### src/rtl/arb_bus_xfer.sv
// arb_bus_xfer
//   Takes the grant from an external 2-input arbiter and moves one locked burst
//   of len_x beats from the winning requester to a ready/valid sink.
//
//   Ports
//     clock, reset         rising-edge clock, asynchronous active-high reset
//     gnt_0, gnt_1         arbiter grants, sampled only in IDLE (gnt_0 wins ties)
//     len_0, len_1         burst length in beats, latched with the grant
//     data_0, data_1       current beat data of each requester
//     out_ready            sink accepts the beat on out_data
//     out_valid            beat present on out_data
//     out_data, out_src    beat data and owner of the current burst
//     ack_0, ack_1         beat consumed from that requester this cycle
//     done_0, done_1       one-cycle pulse when that requester's burst ends
//     busy                 FSM is not in IDLE
//
//   state | meaning
//   ------+-------------------------------------------------------------
//   IDLE  | waiting for a grant; outputs quiet
//   XFER  | streaming beats from the owner, count = beats remaining
//   DONE  | one-cycle done pulse to the owner, grants ignored
module arb_bus_xfer #(
    parameter int DATA_W = 8,
    parameter int LEN_W  = 4
) (
    input  logic              clock,
    input  logic              reset,
    input  logic              gnt_0,
    input  logic              gnt_1,
    input  logic [LEN_W-1:0]  len_0,
    input  logic [LEN_W-1:0]  len_1,
    input  logic [DATA_W-1:0] data_0,
    input  logic [DATA_W-1:0] data_1,
    input  logic              out_ready,
    output logic              out_valid,
    output logic [DATA_W-1:0] out_data,
    output logic              out_src,
    output logic              ack_0,
    output logic              ack_1,
    output logic              done_0,
    output logic              done_1,
    output logic              busy
);

    typedef enum logic [1:0] {
        ST_IDLE = 2'd0,
        ST_XFER = 2'd1,
        ST_DONE = 2'd2
    } state_t;

    state_t             state, state_nxt;
    logic [LEN_W-1:0]   count, count_nxt;
    logic               owner, owner_nxt;
    logic               beat;

    always_ff @(posedge clock or posedge reset) begin
        if (reset) begin
            state <= ST_IDLE;
            count <= '0;
            owner <= 1'b0;
        end else begin
            state <= state_nxt;
            count <= count_nxt;
            owner <= owner_nxt;
        end
    end

    always_comb begin
        state_nxt = state;
        count_nxt = count;
        owner_nxt = owner;
        beat      = 1'b0;
        out_valid = 1'b0;
        out_data  = '0;
        out_src   = 1'b0;
        ack_0     = 1'b0;
        ack_1     = 1'b0;
        done_0    = 1'b0;
        done_1    = 1'b0;
        busy      = (state != ST_IDLE);

        case (state)
            ST_IDLE: begin
                if (gnt_0) begin
                    owner_nxt = 1'b0;
                    count_nxt = len_0;
                    state_nxt = (len_0 != '0) ? ST_XFER : ST_DONE;
                end else if (gnt_1) begin
                    owner_nxt = 1'b1;
                    count_nxt = len_1;
                    state_nxt = (len_1 != '0) ? ST_XFER : ST_DONE;
                end
            end
            ST_XFER: begin
                out_valid = 1'b1;
                out_src   = owner;
                out_data  = owner ? data_1 : data_0;
                beat      = out_ready;
                ack_0     = beat & ~owner;
                ack_1     = beat &  owner;
                if (beat) begin
                    // count is never zero in XFER; the guard only keeps a
                    // corrupted count from wrapping to the maximum length.
                    if (count != '0)
                        count_nxt = count - 1'b1;
                    if (count <= 1)
                        state_nxt = ST_DONE;
                end
            end
            ST_DONE: begin
                out_src   = owner;
                done_0    = ~owner;
                done_1    =  owner;
                state_nxt = ST_IDLE;
            end
            default: begin
                state_nxt = ST_IDLE;
            end
        endcase
    end

endmodule

### config.mk
export PLATFORM = asap7
export DESIGN_NAME = arb_bus_xfer
export DESIGN_NICKNAME = d
export VERILOG_FILES = /design/src/rtl/arb_bus_xfer.sv
export SDC_FILE = /design/constraint.sdc
export NUM_CORES = 1
export LEC_CHECK = 0
export ABC_CLOCK_PERIOD_IN_PS = 610
export BUFFER_PORTS_ARGS = -buffer_cell BUFx2_ASAP7_75t_R
export CELL_PAD_IN_SITES_DETAIL_PLACEMENT = 2
export CELL_PAD_IN_SITES_GLOBAL_PLACEMENT = 2
export CORE_ASPECT_RATIO = 0.9
export CORE_MARGIN = 0.5
export CORE_UTILIZATION = 29
export CORNER = TC
export CTS_BUF_LIST = BUFx2_ASAP7_75t_R
export CTS_CLUSTER_DIAMETER = 30
export DETAILED_ROUTE_END_ITERATION = 10
export GPL_TIMING_DRIVEN = 0
export PLACE_DENSITY = 0.9
export SKIP_LAST_GASP = 1
export SLEW_MARGIN = 20
export SYNTH_ARGS = -nofsm -noshare
export SYNTH_HDL_FRONTEND = slang
export SYNTH_SLANG_ARGS = --single-unit
### constraint.sdc
# times in ps, capacitances in fF
create_clock -name clock -period 610 [get_ports clock]
set_input_delay 61 -clock clock [delete_from_list [all_inputs] [get_ports clock]]
set_output_delay 61 -clock clock [all_outputs]
set_load 2 [all_outputs]
# == Yosys cells after proc, flatten, opt, wreduce, memory -nomap -nowiden ==
# Cells that the tools add are included.
# op_classes
add_sub_neg,1
mux,22
n_lt_le_gt_ge,1
n_shift,0
n_reduce_logical,11
mul,0
bitwise_logic,3
div,0
eq_ne,6
# ops
cell,count
4-bit 2-to-1 mux,4
8-bit 2-to-1 mux,2
2-bit 2-to-1 mux,6
4-bit nonzero test,3
1-bit 2-to-1 mux,8
4-bit one-hot mux with 2 select lines,1
"2-bit inequality test, second input constant",3
2-bit nonzero test,3
"4-bit by 1-bit less-or-equal comparator with 1-bit output, second input constant",1
2-bit one-hot mux with 2 select lines,1
4-bit AND reduction,1
"4-bit by 1-bit subtractor with 4-bit output, second input constant",1
"3-bit inequality test, second input constant",1
3-bit AND reduction,1
1-bit bitwise AND,2
"2-bit by 1-bit == test with 1-bit output, second input constant",1
"2-bit == test, second input constant",1
2-bit logical NOT,1
2-bit AND reduction,1
2-bit OR reduction,1
1-bit inverter,1
# totals
latch_bits,0
word_cells,47
mem_bits_ro,0
ramBits,0
in_bits,29
out_inout_bits,15
mem_count,0
regBits,7

# == Logic depth before layout (Yosys ltp) ==
# Gate-level depths: netlist of run 1.
# depth
depth_word,5
ltp_mapped,5
depth_no_buf,5

# == Worst setup path before layout of run 1 ==
# Ideal clock, no wire load.
# synth_path
kind,reg-to-output
startpoint,reg state[0]
endpoint,out out_src
setup_slack_ps,370.0
n_path_buf,1
required_ps,549.0
path_stages_with_launch,6
t_arrival_ps,179.0
cell_sequence,DFFASRHQNx1 INVx2 NAND2x2 INVx2 BUFx3 OA21x2
# synth_between
elab_chain_cells,3
elab_cells_between_ends,4
cone_classes,2 x eq/ne; 1 x mux; 1 x reduce/logical
# synth_lines
item,line,text
start: declaration,51,"state_t state, state_nxt;"
start signal: assignment,62,state <= state_nxt;
2-bit by 1-bit == test with 1-bit output / 2-bit == test (equally long branches),82,case (state)
2-bit OR reduction (no line) (*),n/a,
1-bit 2-to-1 mux (*),82,
end: declaration,37,"output logic out_src,"
# Every way passes the cells marked *; elsewhere a longest branch is shown, timed or not.

# == Worst setup path after layout of run 1 ==
# Same ends and word-level chain as after synthesis.

==> impl_metrics.json, run 1 <==
{
  "crit_slowest_cell": "DFFASRHQNx1",
  "synth_cells": 96,
  "grt_overflow": 0,
  "grt_pass1_wl_microns": 487,
  "grt_pass1_vias": 1160,
  "fillers": 288,
  "synthFlopType": "DFFASRHQNx1",
  "nets": 179,
  "drc": 0,
  "timing.rr.start": "count[1]",
  "p_int_mw": 0.0920,
  "leakage_nw": 11.8,
  "hold_viol_final": 0,
  "wl_microns": 292,
  "pwr-share-seq_pct": 19.2,
  "power.switching_mw": 0.0734,
  "postCtsSetupBuffers": 0,
  "worst-path-buf-inv": 4,
  "cts_resized": 0,
  "top_layer_used": "M5",
  "crit_path_max_fanout": 10,
  "cts_buffer_depth": 2,
  "yosys-top-cells-area": "DFFASRHQNx1 (25%), AND2x2 (17%), AO21x1 (12%), AND3x1 (6.5%), AOI21x1 (3.3%)",
  "drtIter0Drc": 24,
  "critPathCapture": "out_src",
  "layout-drive-gt1-share_pct": 56.4,
  "synth_warnings": 1,
  "maxCapViolCount": 0,
  "slew_viol_final": 0,
  "holdWs_ps": 32.4,
  "cts_tree": "done",
  "critPathLaunchType": "flip-flop",
  "die_h_microns": 6.77,
  "wl_m3_microns": 150,
  "clk_latency_ps": 37,
  "multiInputGateArea_sq_um": 6.97,
  "m2_length_microns": 105,
  "p_clk_share_pct": 6.9,
  "antenna_cells": 0,
  "postCtsHoldBufs": 0,
  "wl_m4_microns": 14,
  "setup_viol": 0,
  "yosys.area.top_type": "DFFASRHQNx1",
  "cp.depth": 6,
  "area_delta_synth_final_pct": 45.7,
  "fin_crit_sh_pct": 51.5,
  "dp_hpwl_microns": 264,
  "netlist_area_sq_um": 10.7,
  "tightest_slew_ps": 57.7,
  "crit_chain": "INVx2 > NAND2x2 > INVx2 > BUFx3 > OA21x2 > BUFx2",
  "via_per_inst": 5.50,
  "gp_congestion": 0.471,
  "cts_sinks": 7,
  "rrSetupSlack_ps": 396,
  "total_power_mw": 0.165,
  "drt-wirelength-per-cell_microns": 1.53,
  "synth_most_common_cell": "AND2x2",
  "hold_path.class": "in2async",
  "num_io_pins": 44,
  "setup_ws_ps": 296,
  "vdd_drop_max_mv": 1.78,
  "cts_root_buf": "BUFx2",
  "async_reset_ff_share_pct": 100,
  "yosysTopAreaCellShare_pct": 24.7,
  "rsz0062_at_grt": "false",
  "crit_path_start": "state[0]",
  "placementRows": 21,
  "core_sq_um": 36.1,
  "worst_ep_required_time_ps": 549,
  "fmax_mhz": 3180,
  "synth_seq_cells": 7,
  "crit_path_max_incr_delay_ps": 73,
  "die_x_microns": 7.42,
  "finalClockSkew_ps": 2.11,
  "h-tree-depth": 1,
  "combPwrFrac_pct": 73.9,
  "path_clk_slew_ps": 15,
  "worstPathArrival_ps": 253,
  "ys_seq_area_share_pct": 24.7,
  "seq_area_sq_um": 2.65,
  "status": "complete, no violations",
  "cp_common_cell": "INVx2",
  "timing.rr.end": "count[0]",
  "grt_max_degree": 11,
  "port_buffers": 43,
  "reg2reg_depth": 4,
  "dp_slack_ps": 338,
  "max_slew_margin_pct": 82.0,
  "fin_setup_tns_ps": 0,
  "synth_commonest_cells": "AND2x2 (21), AO21x1 (15), AND3x1 (8), INVx1 (8), DFFASRHQNx1 (7)",
  "first_pass_iters": 2,
  "fin_crit_ps": 314,
  "die_area_sq_um": 50.2,
  "ys_types": 26,
  "cts_buffers": 3,
  "initial_core_util_pct": 29.7,
  "switching_share_pct": 44.4,
  "cpLargestDelayFamily": "buffers and inverters",
  "power_density_nw_per_um2": 10600,
  "cp-end-kind": "primary output",
  "worstSetupPathType": "reg2out",
  "postSynthAreaPerCell_sq_um": 0.112,
  "ant_nets": 0,
  "gr-usage-all-layers_pct": 7.69,
  "vias": 1050
}
==> registers in the layout, summed over array words and instances, names as in the netlist <==
register / flops
count: 4
state: 2
owner: 1
==> cell usage in the layout (no fill, tap or decap), drive strengths merged <==
cell	n
AO21	15
OR5	1
AND4	1
NAND2	5
AO22	3
BUF	52
OA211	2
OA21	2
DFFASRHQN	7
OAI21	3
AND2	21
AO32	2
AND3	8
AOI21	3
TIEHI	7
NOR2	2
INV	11
OR4	2
OR2	1
OAI22	1
==> power groups by stage <==
| stage | sequential, mW | clock (mW) | combinational, mW |
|---|---|---|---|
| 3_3_place_gp | 0.0318 | 0 | 0.121 |
| 3_5_place_dp | 0.0321 | 0 | 0.123 |
| 6_report | 0.0317 | 0.0114 | 0.122 |
| 4_1_cts | 0.0318 | 0.0114 | 0.123 |
| 2_1_floorplan | 0.0307 | 0 | 0.0959 |
| 5_1_grt | 0.0325 | 0.0120 | 0.128 |
==> metal layers <==
metal / GRT usage [%] / vias to the layer above
M7: 0 / -
M6: 0 / 0
M5: 3.91 / 0
M4: 1.71 / 42
M3: 17.1 / 51
M2: 14.9 / 530
M1: - / 427
==> logic make-up (layout without fill, tap and decap cells) <==
group,count (synthesis),in the layout,synth area share (%)
and+or+nand+nor,41,41,34.6
AOI/OAI and AO/OA,31,31,30.3
buffers and inverters,16,63,10.0
DFF,7,7,24.7
other,1,7,0.407
==> area by class of cell <==
type                            count  share of cell area, %
Multi-Input combinational cell     72                   44.5
Timing Repair Buffer               43                   20.0
Sequential cell                     7                   16.9
Tap cell                           42                   7.82
Inverter                           11                   3.54
Buffer                              5                   3.35
Tie cell                            7                   1.96
Clock buffer                        4                   1.86
==> stage by stage <==
stage | utilization (%) | area [sq um] | std cells
floorplan | - | 11.0 | 102
global placement | 42.5 | 15.4 | 187
detailed placement | 42.5 | 15.4 | 187
CTS | 43.3 | 15.7 | 191
global route | 43.3 | 15.7 | 191
finish | 43.3 | 15.7 | 191
==> worst min path at each step <==
| stage | slack (ps) | end | cells past startpoint | startpoint |
|---|---|---|---|---|
| 6_report | 32 | count[0] | 2 | reset |
| 2_1_floorplan | 55 | count[0] | 1 | reset |
| 4_1_cts | 33 | count[0] | 2 | reset |
| 3_5_place_dp | 74 | count[0] | 1 | count[0] |
| 5_1_grt | 33 | state[1] | 2 | reset |
| 3_3_place_gp | 73 | count[0] | 1 | count[0] |
No activity file was read; power rests on OpenSTA's default activity.
==> inputs of run 2 (changes only) <==
- ABC_CLOCK_PERIOD_IN_PS: 610 -> 255
- CORE_UTILIZATION: 29 -> 24
- PLACE_DENSITY: 0.9 -> 0.8
- clock period: 610 -> 255 ps (I/O delays scaled with it)
==> run 2 against run 1 <==
  * Global-route usage decreased by 1.1 points
  * Routed wire length increased by 1.4%
  * Non-clock buffer count increased by 2
  * Combinational power increased by 150%
  * Clock power increased by 130%
  * Utilization decreased by 6.5 points
  * Clock skew decreased by 0.41 ps
  * First-iteration DRC count decreased by 54%
  * Worst hold slack got worse by 17 ps
  * Clock-buffer cell count unchanged
==> impl_metrics.json, run 2 (synthesized netlist as in run 1, its figures left out) <==
{
  "status": "complete, no violations",
  "worst-path-buf-inv": 3,
  "fin_crit_sh_pct": 97.4,
  "fillers": 292,
  "cts_sinks": 7,
  "via_per_inst": 5.49,
  "worstSetupPathType": "reg2out",
  "cts_buffer_depth": 2,
  "timing.rr.end": "count[0]",
  "cts_buffers": 3,
  "layout-drive-gt1-share_pct": 57.0,
  "crit_path_max_incr_delay_ps": 68,
  "cp.depth": 5,
  "crit_slowest_cell": "DFFASRHQNx1",
  "wl_m3_microns": 144,
  "drtIter0Drc": 11,
  "worstPathArrival_ps": 223,
  "regMostFlops": "count",
  "tightest_slew_ps": 56.0,
  "core_sq_um": 43.3,
  "grt_max_degree": 16,
  "die_h_microns": 7.35,
  "critPathCapture": "out_src",
  "holdWs_ps": 15.2,
  "pwr-share-seq_pct": 18.6,
  "crit_path_max_fanout": 10,
  "gp_congestion": 0.494,
  "max_slew_margin_pct": 82.5,
  "first_pass_iters": 3,
  "switching_share_pct": 44.4,
  "power_density_nw_per_um2": 25100,
  "area_delta_synth_final_pct": 48.4,
  "p_int_mw": 0.223,
  "maxCapViolCount": 0,
  "nets": 181,
  "hold_path.class": "in2async",
  "port_buffers": 43,
  "final_common_cell": "BUFx2",
  "combPwrFrac_pct": 74.8,
  "worst_ep_required_time_ps": 230,
  "crit_chain": "BUFx3 > BUFx6f > AND2x2 > OA21x2 > BUFx2",
  "largest_reg_flops": 4,
  "clk_latency_ps": 36,
  "m2_length_microns": 120,
  "path_clk_slew_ps": 14,
  "grt_pass1_vias": 1148,
  "vias": 1082,
  "cp-end-kind": "primary output",
  "h-tree-depth": 1,
  "grt_overflow": 0,
  "die_x_microns": 8.05,
  "wl_microns": 296,
  "drt-wirelength-per-cell_microns": 1.50,
  "grt_pass1_wl_microns": 489,
  "initial_core_util_pct": 24.8,
  "die_area_sq_um": 59.2,
  "crit_path_start": "state[0]",
  "fin_crit_ps": 248,
  "power.switching_mw": 0.178,
  "rsz0062_at_grt": "false",
  "mostFrequentLayoutCells": "BUFx2 (50), AND2x2 (21), AO21x1 (15)",
  "drc": 0,
  "reg2reg_depth": 5,
  "fmax_mhz": 4020,
  "antenna_cells": 0,
  "hold_viol_final": 0,
  "finalClockSkew_ps": 1.70,
  "cts_tree": "done",
  "fin_setup_tns_ps": 0,
  "setup_viol": 0,
  "p_clk_share_pct": 6.7,
  "dp_hpwl_microns": 260,
  "slew_viol_final": 0,
  "cts_root_buf": "BUFx2",
  "num_io_pins": 44,
  "leakage_nw": 12.0,
  "wl_m4_microns": 11,
  "rrSetupSlack_ps": 31,
  "vdd_drop_max_mv": 4.85,
  "placementRows": 23,
  "critPathLaunchType": "flip-flop",
  "gr-usage-all-layers_pct": 6.57,
  "timing.rr.start": "state[0]",
  "cpLargestDelayFamily": "buffers and inverters",
  "reg_top3": "count x4, state x2, owner x1",
  "ant_nets": 0
}
==> run 2: cell count changes in the layout (fill, tap and decap cells not counted) <==
cell / change
BUFx2: +1
BUFx3: +1
INVx2: -1
INVx3: +1
==> run 2: final cells by class <==
type | count | area (sq um) | share of cell area [%]
plain buffers | 4 | 0.437 | 2.74
clock buffers | 4 | 0.292 | 1.83
inverters | 11 | 0.569 | 3.56
multi-input cells | 72 | 6.97 | 43.7
flip-flops and latches | 7 | 2.65 | 16.6
well taps | 46 | 1.34 | 8.41
tie cells | 7 | 0.306 | 1.92
repair buffers | 46 | 3.38 | 21.2
==> run 2: through the flow <==
stage                     setup slack [ps]  utilization [%]  area [sq um]  total power [mW]  std cells
after global routing                 0.609             36.9          16.0             0.420        197
after global placement                21.3             35.8          15.5             0.365        191
after detailed placement              16.5             35.8          15.5             0.372        191
after CTS                             6.67             36.8          15.9             0.401        197
after floorplan                       46.2                -          11.0             0.303        102
final                                 6.54             36.9          16.0             0.400        197
==> run 2: repair_timing <==
action	4_1_cts	5_1_grt
setup buffers	2	0
setup endpoints to repair	10	10
cloned	0	0
hold endpoints to repair	7	0
gates resized for setup	0	1
hold buffers	1	0
pin swaps	0	0
==> run 2: worst min-delay path by stage <==
stage / to / from / depth (start not counted) / slack (ps)
floorplan: count[0] / reset / 1 / 19
global placement: state[0] / reset / 2 / 39
detailed placement: state[0] / reset / 2 / 39
CTS: state[0] / reset / 3 / 16
global route: state[0] / reset / 3 / 14
finish: state[0] / reset / 3 / 15
==> run 2: routing by layer <==
layer | vias to the layer above | track usage, % | share of wire, %
M7 | - | 0 | 0
M6 | 0 | 0 | 0
M5 | 0 | 3.21 | 6.4
M4 | 34 | 1.45 | 3.7
M3 | 50 | 13.4 | 49
M2 | 567 | 13.9 | 41
M1 | 431 | - | -
==> run 2: tightest hold or removal path, stage by stage <==
cell   delay [ps]
BUFx2          15
BUFx2          17
INVx1          24
==> run 2: power by group through the flow <==
stage                     registers, mW  logic [mW]  clock network [mW]
after floorplan                  0.0734       0.229                   0
after global placement           0.0763       0.289                   0
after detailed placement         0.0768       0.295                   0
after CTS                        0.0744       0.300              0.0270
after global routing             0.0760       0.314              0.0292
final                            0.0743       0.299              0.0267
==> inputs of run 3 (changes only) <==
- CORE_MARGIN: 0.5 -> 1
==> run 3 against run 2 <==
  * Total power down 0.41%
  * Register-to-register slack improved by 5 ps
  * First-iteration DRC count up 110%
  * Combinational power hardly changed
  * Via count fell by 4.0%
  * Global-route usage down 1.0 points
  * Sequential power decreased by 0.5%
  * Critical path depth did not move
  * Sequential share of layout area up 0.061 points
  * Worst setup slack better by 3.3 ps
==> impl_metrics.json, run 3 (synthesized netlist as in run 1, its figures left out) <==
{
  "status": "complete, no violations",
  "setup_viol": 0,
  "vias": 1039,
  "timing.rr.start": "state[0]",
  "first_pass_iters": 2,
  "reg2reg_depth": 5,
  "layout-drive-gt1-share_pct": 56.7,
  "hold_viol_final": 0,
  "maxCapViolCount": 0,
  "via_per_inst": 5.30,
  "worstSetupPathType": "reg2out",
  "clk_latency_ps": 37,
  "crit_path_max_fanout": 10,
  "cp-end-kind": "primary output",
  "crit_path_start": "state[0]",
  "dp_slack_ps": 20.2,
  "m2_length_microns": 122,
  "nets": 180,
  "wl_microns": 323,
  "ant_nets": 0,
  "drtIter0Drc": 23,
  "dp_hpwl_microns": 281,
  "rsz0062_at_grt": "true",
  "gp_congestion": 0.493,
  "finalClockSkew_ps": 1.82,
  "tightest_slew_ps": 61.5,
  "leakage_nw": 11.9,
  "wl_m4_microns": 31,
  "fin_crit_sh_pct": 96.1,
  "die_x_microns": 9.05,
  "area_delta_synth_final_pct": 47.9,
  "regMostFlops": "count",
  "num_io_pins": 44,
  "crit_chain": "BUFx3 > BUFx6f > AND2x2 > OA21x2 > BUFx2",
  "port_buffers": 43,
  "max_slew_margin_pct": 80.8,
  "placementRows": 23,
  "worstPathArrival_ps": 220,
  "largest_reg_flops": 4,
  "reg_top3": "count x4, state x2, owner x1",
  "cts_tree": "done",
  "core_sq_um": 43.6,
  "path_clk_slew_ps": 15,
  "cts_root_buf": "BUFx2",
  "power_density_nw_per_um2": 25100,
  "post-route-util_pct": 36.5,
  "fmax_mhz": 4080,
  "drc": 0,
  "cts_buffers": 3,
  "antenna_cells": 0,
  "cpLargestDelayFamily": "buffers and inverters",
  "fin_setup_tns_ps": 0,
  "fin_crit_ps": 245,
  "crit_slowest_cell": "DFFASRHQNx1",
  "initial_core_util_pct": 24.6,
  "mostFrequentLayoutCells": "BUFx2 (49), AND2x2 (21), AO21x1 (15)",
  "wl_m3_microns": 153,
  "grt_pass1_wl_microns": 522,
  "h-tree-depth": 1,
  "grt_max_degree": 16,
  "hold_path.class": "in2async",
  "worst-path-buf-inv": 3,
  "critPathLaunchType": "flip-flop",
  "cp.depth": 5,
  "crit_path_max_incr_delay_ps": 65,
  "gr-usage-all-layers_pct": 5.55,
  "vdd_drop_max_mv": 4.49,
  "die_h_microns": 8.35,
  "worst_ep_required_time_ps": 230,
  "slew_viol_final": 0,
  "cts_sinks": 7,
  "setup_ws_ps": 9.87,
  "grt_overflow": 0,
  "die_area_sq_um": 75.6,
  "drt-wirelength-per-cell_microns": 1.65,
  "cts_buffer_depth": 2,
  "grt_pass1_vias": 1113,
  "final_common_cell": "BUFx2"
}
==> run 3: per-layer routing <==
metal / vias up / part of all wire (%) / GRT usage, %
M5: 0 / 5.0 / 2.74
M1: 429 / - / -
M2: 536 / 38 / 11.5
M6: 0 / 0 / 0
M3: 52 / 47 / 11.2
M7: - / 0 / 0
M4: 22 / 9.6 / 1.63
==> run 3: worst reg2reg max path: stages, from the launching register on <==
cell and delay, ps:
DFFASRHQNx1 65, BUFx3 28, BUFx6f 22, OR4x1 36, OA211x2 37, AOI21x1 13
==> run 3: layout make-up <==
type | instances | area (sq um)
plain buffers | 4 | 0.452
clock buffers | 4 | 0.292
well taps | 46 | 1.34
multi-input cells | 72 | 6.97
flip-flops and latches | 7 | 2.65
repair buffers | 45 | 3.30
inverters | 11 | 0.583
fillers | 276 | 27.7
tie cells | 7 | 0.306
==> run 3: per-stage QoR <==
stage,cells,cell area (sq um),hold WS (ps),total power [mW]
after floorplan,102,11.0,19.1,0.303
after global placement,191,15.5,40.1,0.365
after detailed placement,191,15.5,41.1,0.372
after CTS,196,15.8,15.4,0.399
after global routing,196,15.9,15.5,0.418
final,196,15.9,15.4,0.399
==> run 3: path summary, 6_finish.rpt <==
check,endpoint,slack (ps)
min in group clock,owner,27
min reg2reg,count[0],73
min,count[2],15
max in group asynchronous,state[1],223
max,out_src,10
max reg2reg,count[0],36
==> run 3: what timing repair did <==
| item | CTS | global route |
|---|---|---|
| setup buffers | 1 | 0 |
| resized for setup | 0 | 3 |
| hold endpoints to repair | 7 | 0 |
| hold buffers | 1 | 0 |
| endpoints found under the setup margin | 10 | 11 |
==> run 3: report_power, final <==
part,internal [mW],switching [mW],leakage [nW]
clock network,0.0158,0.0122,0.273
logic,0.149,0.148,10.5
registers,0.0562,0.0177,1.20
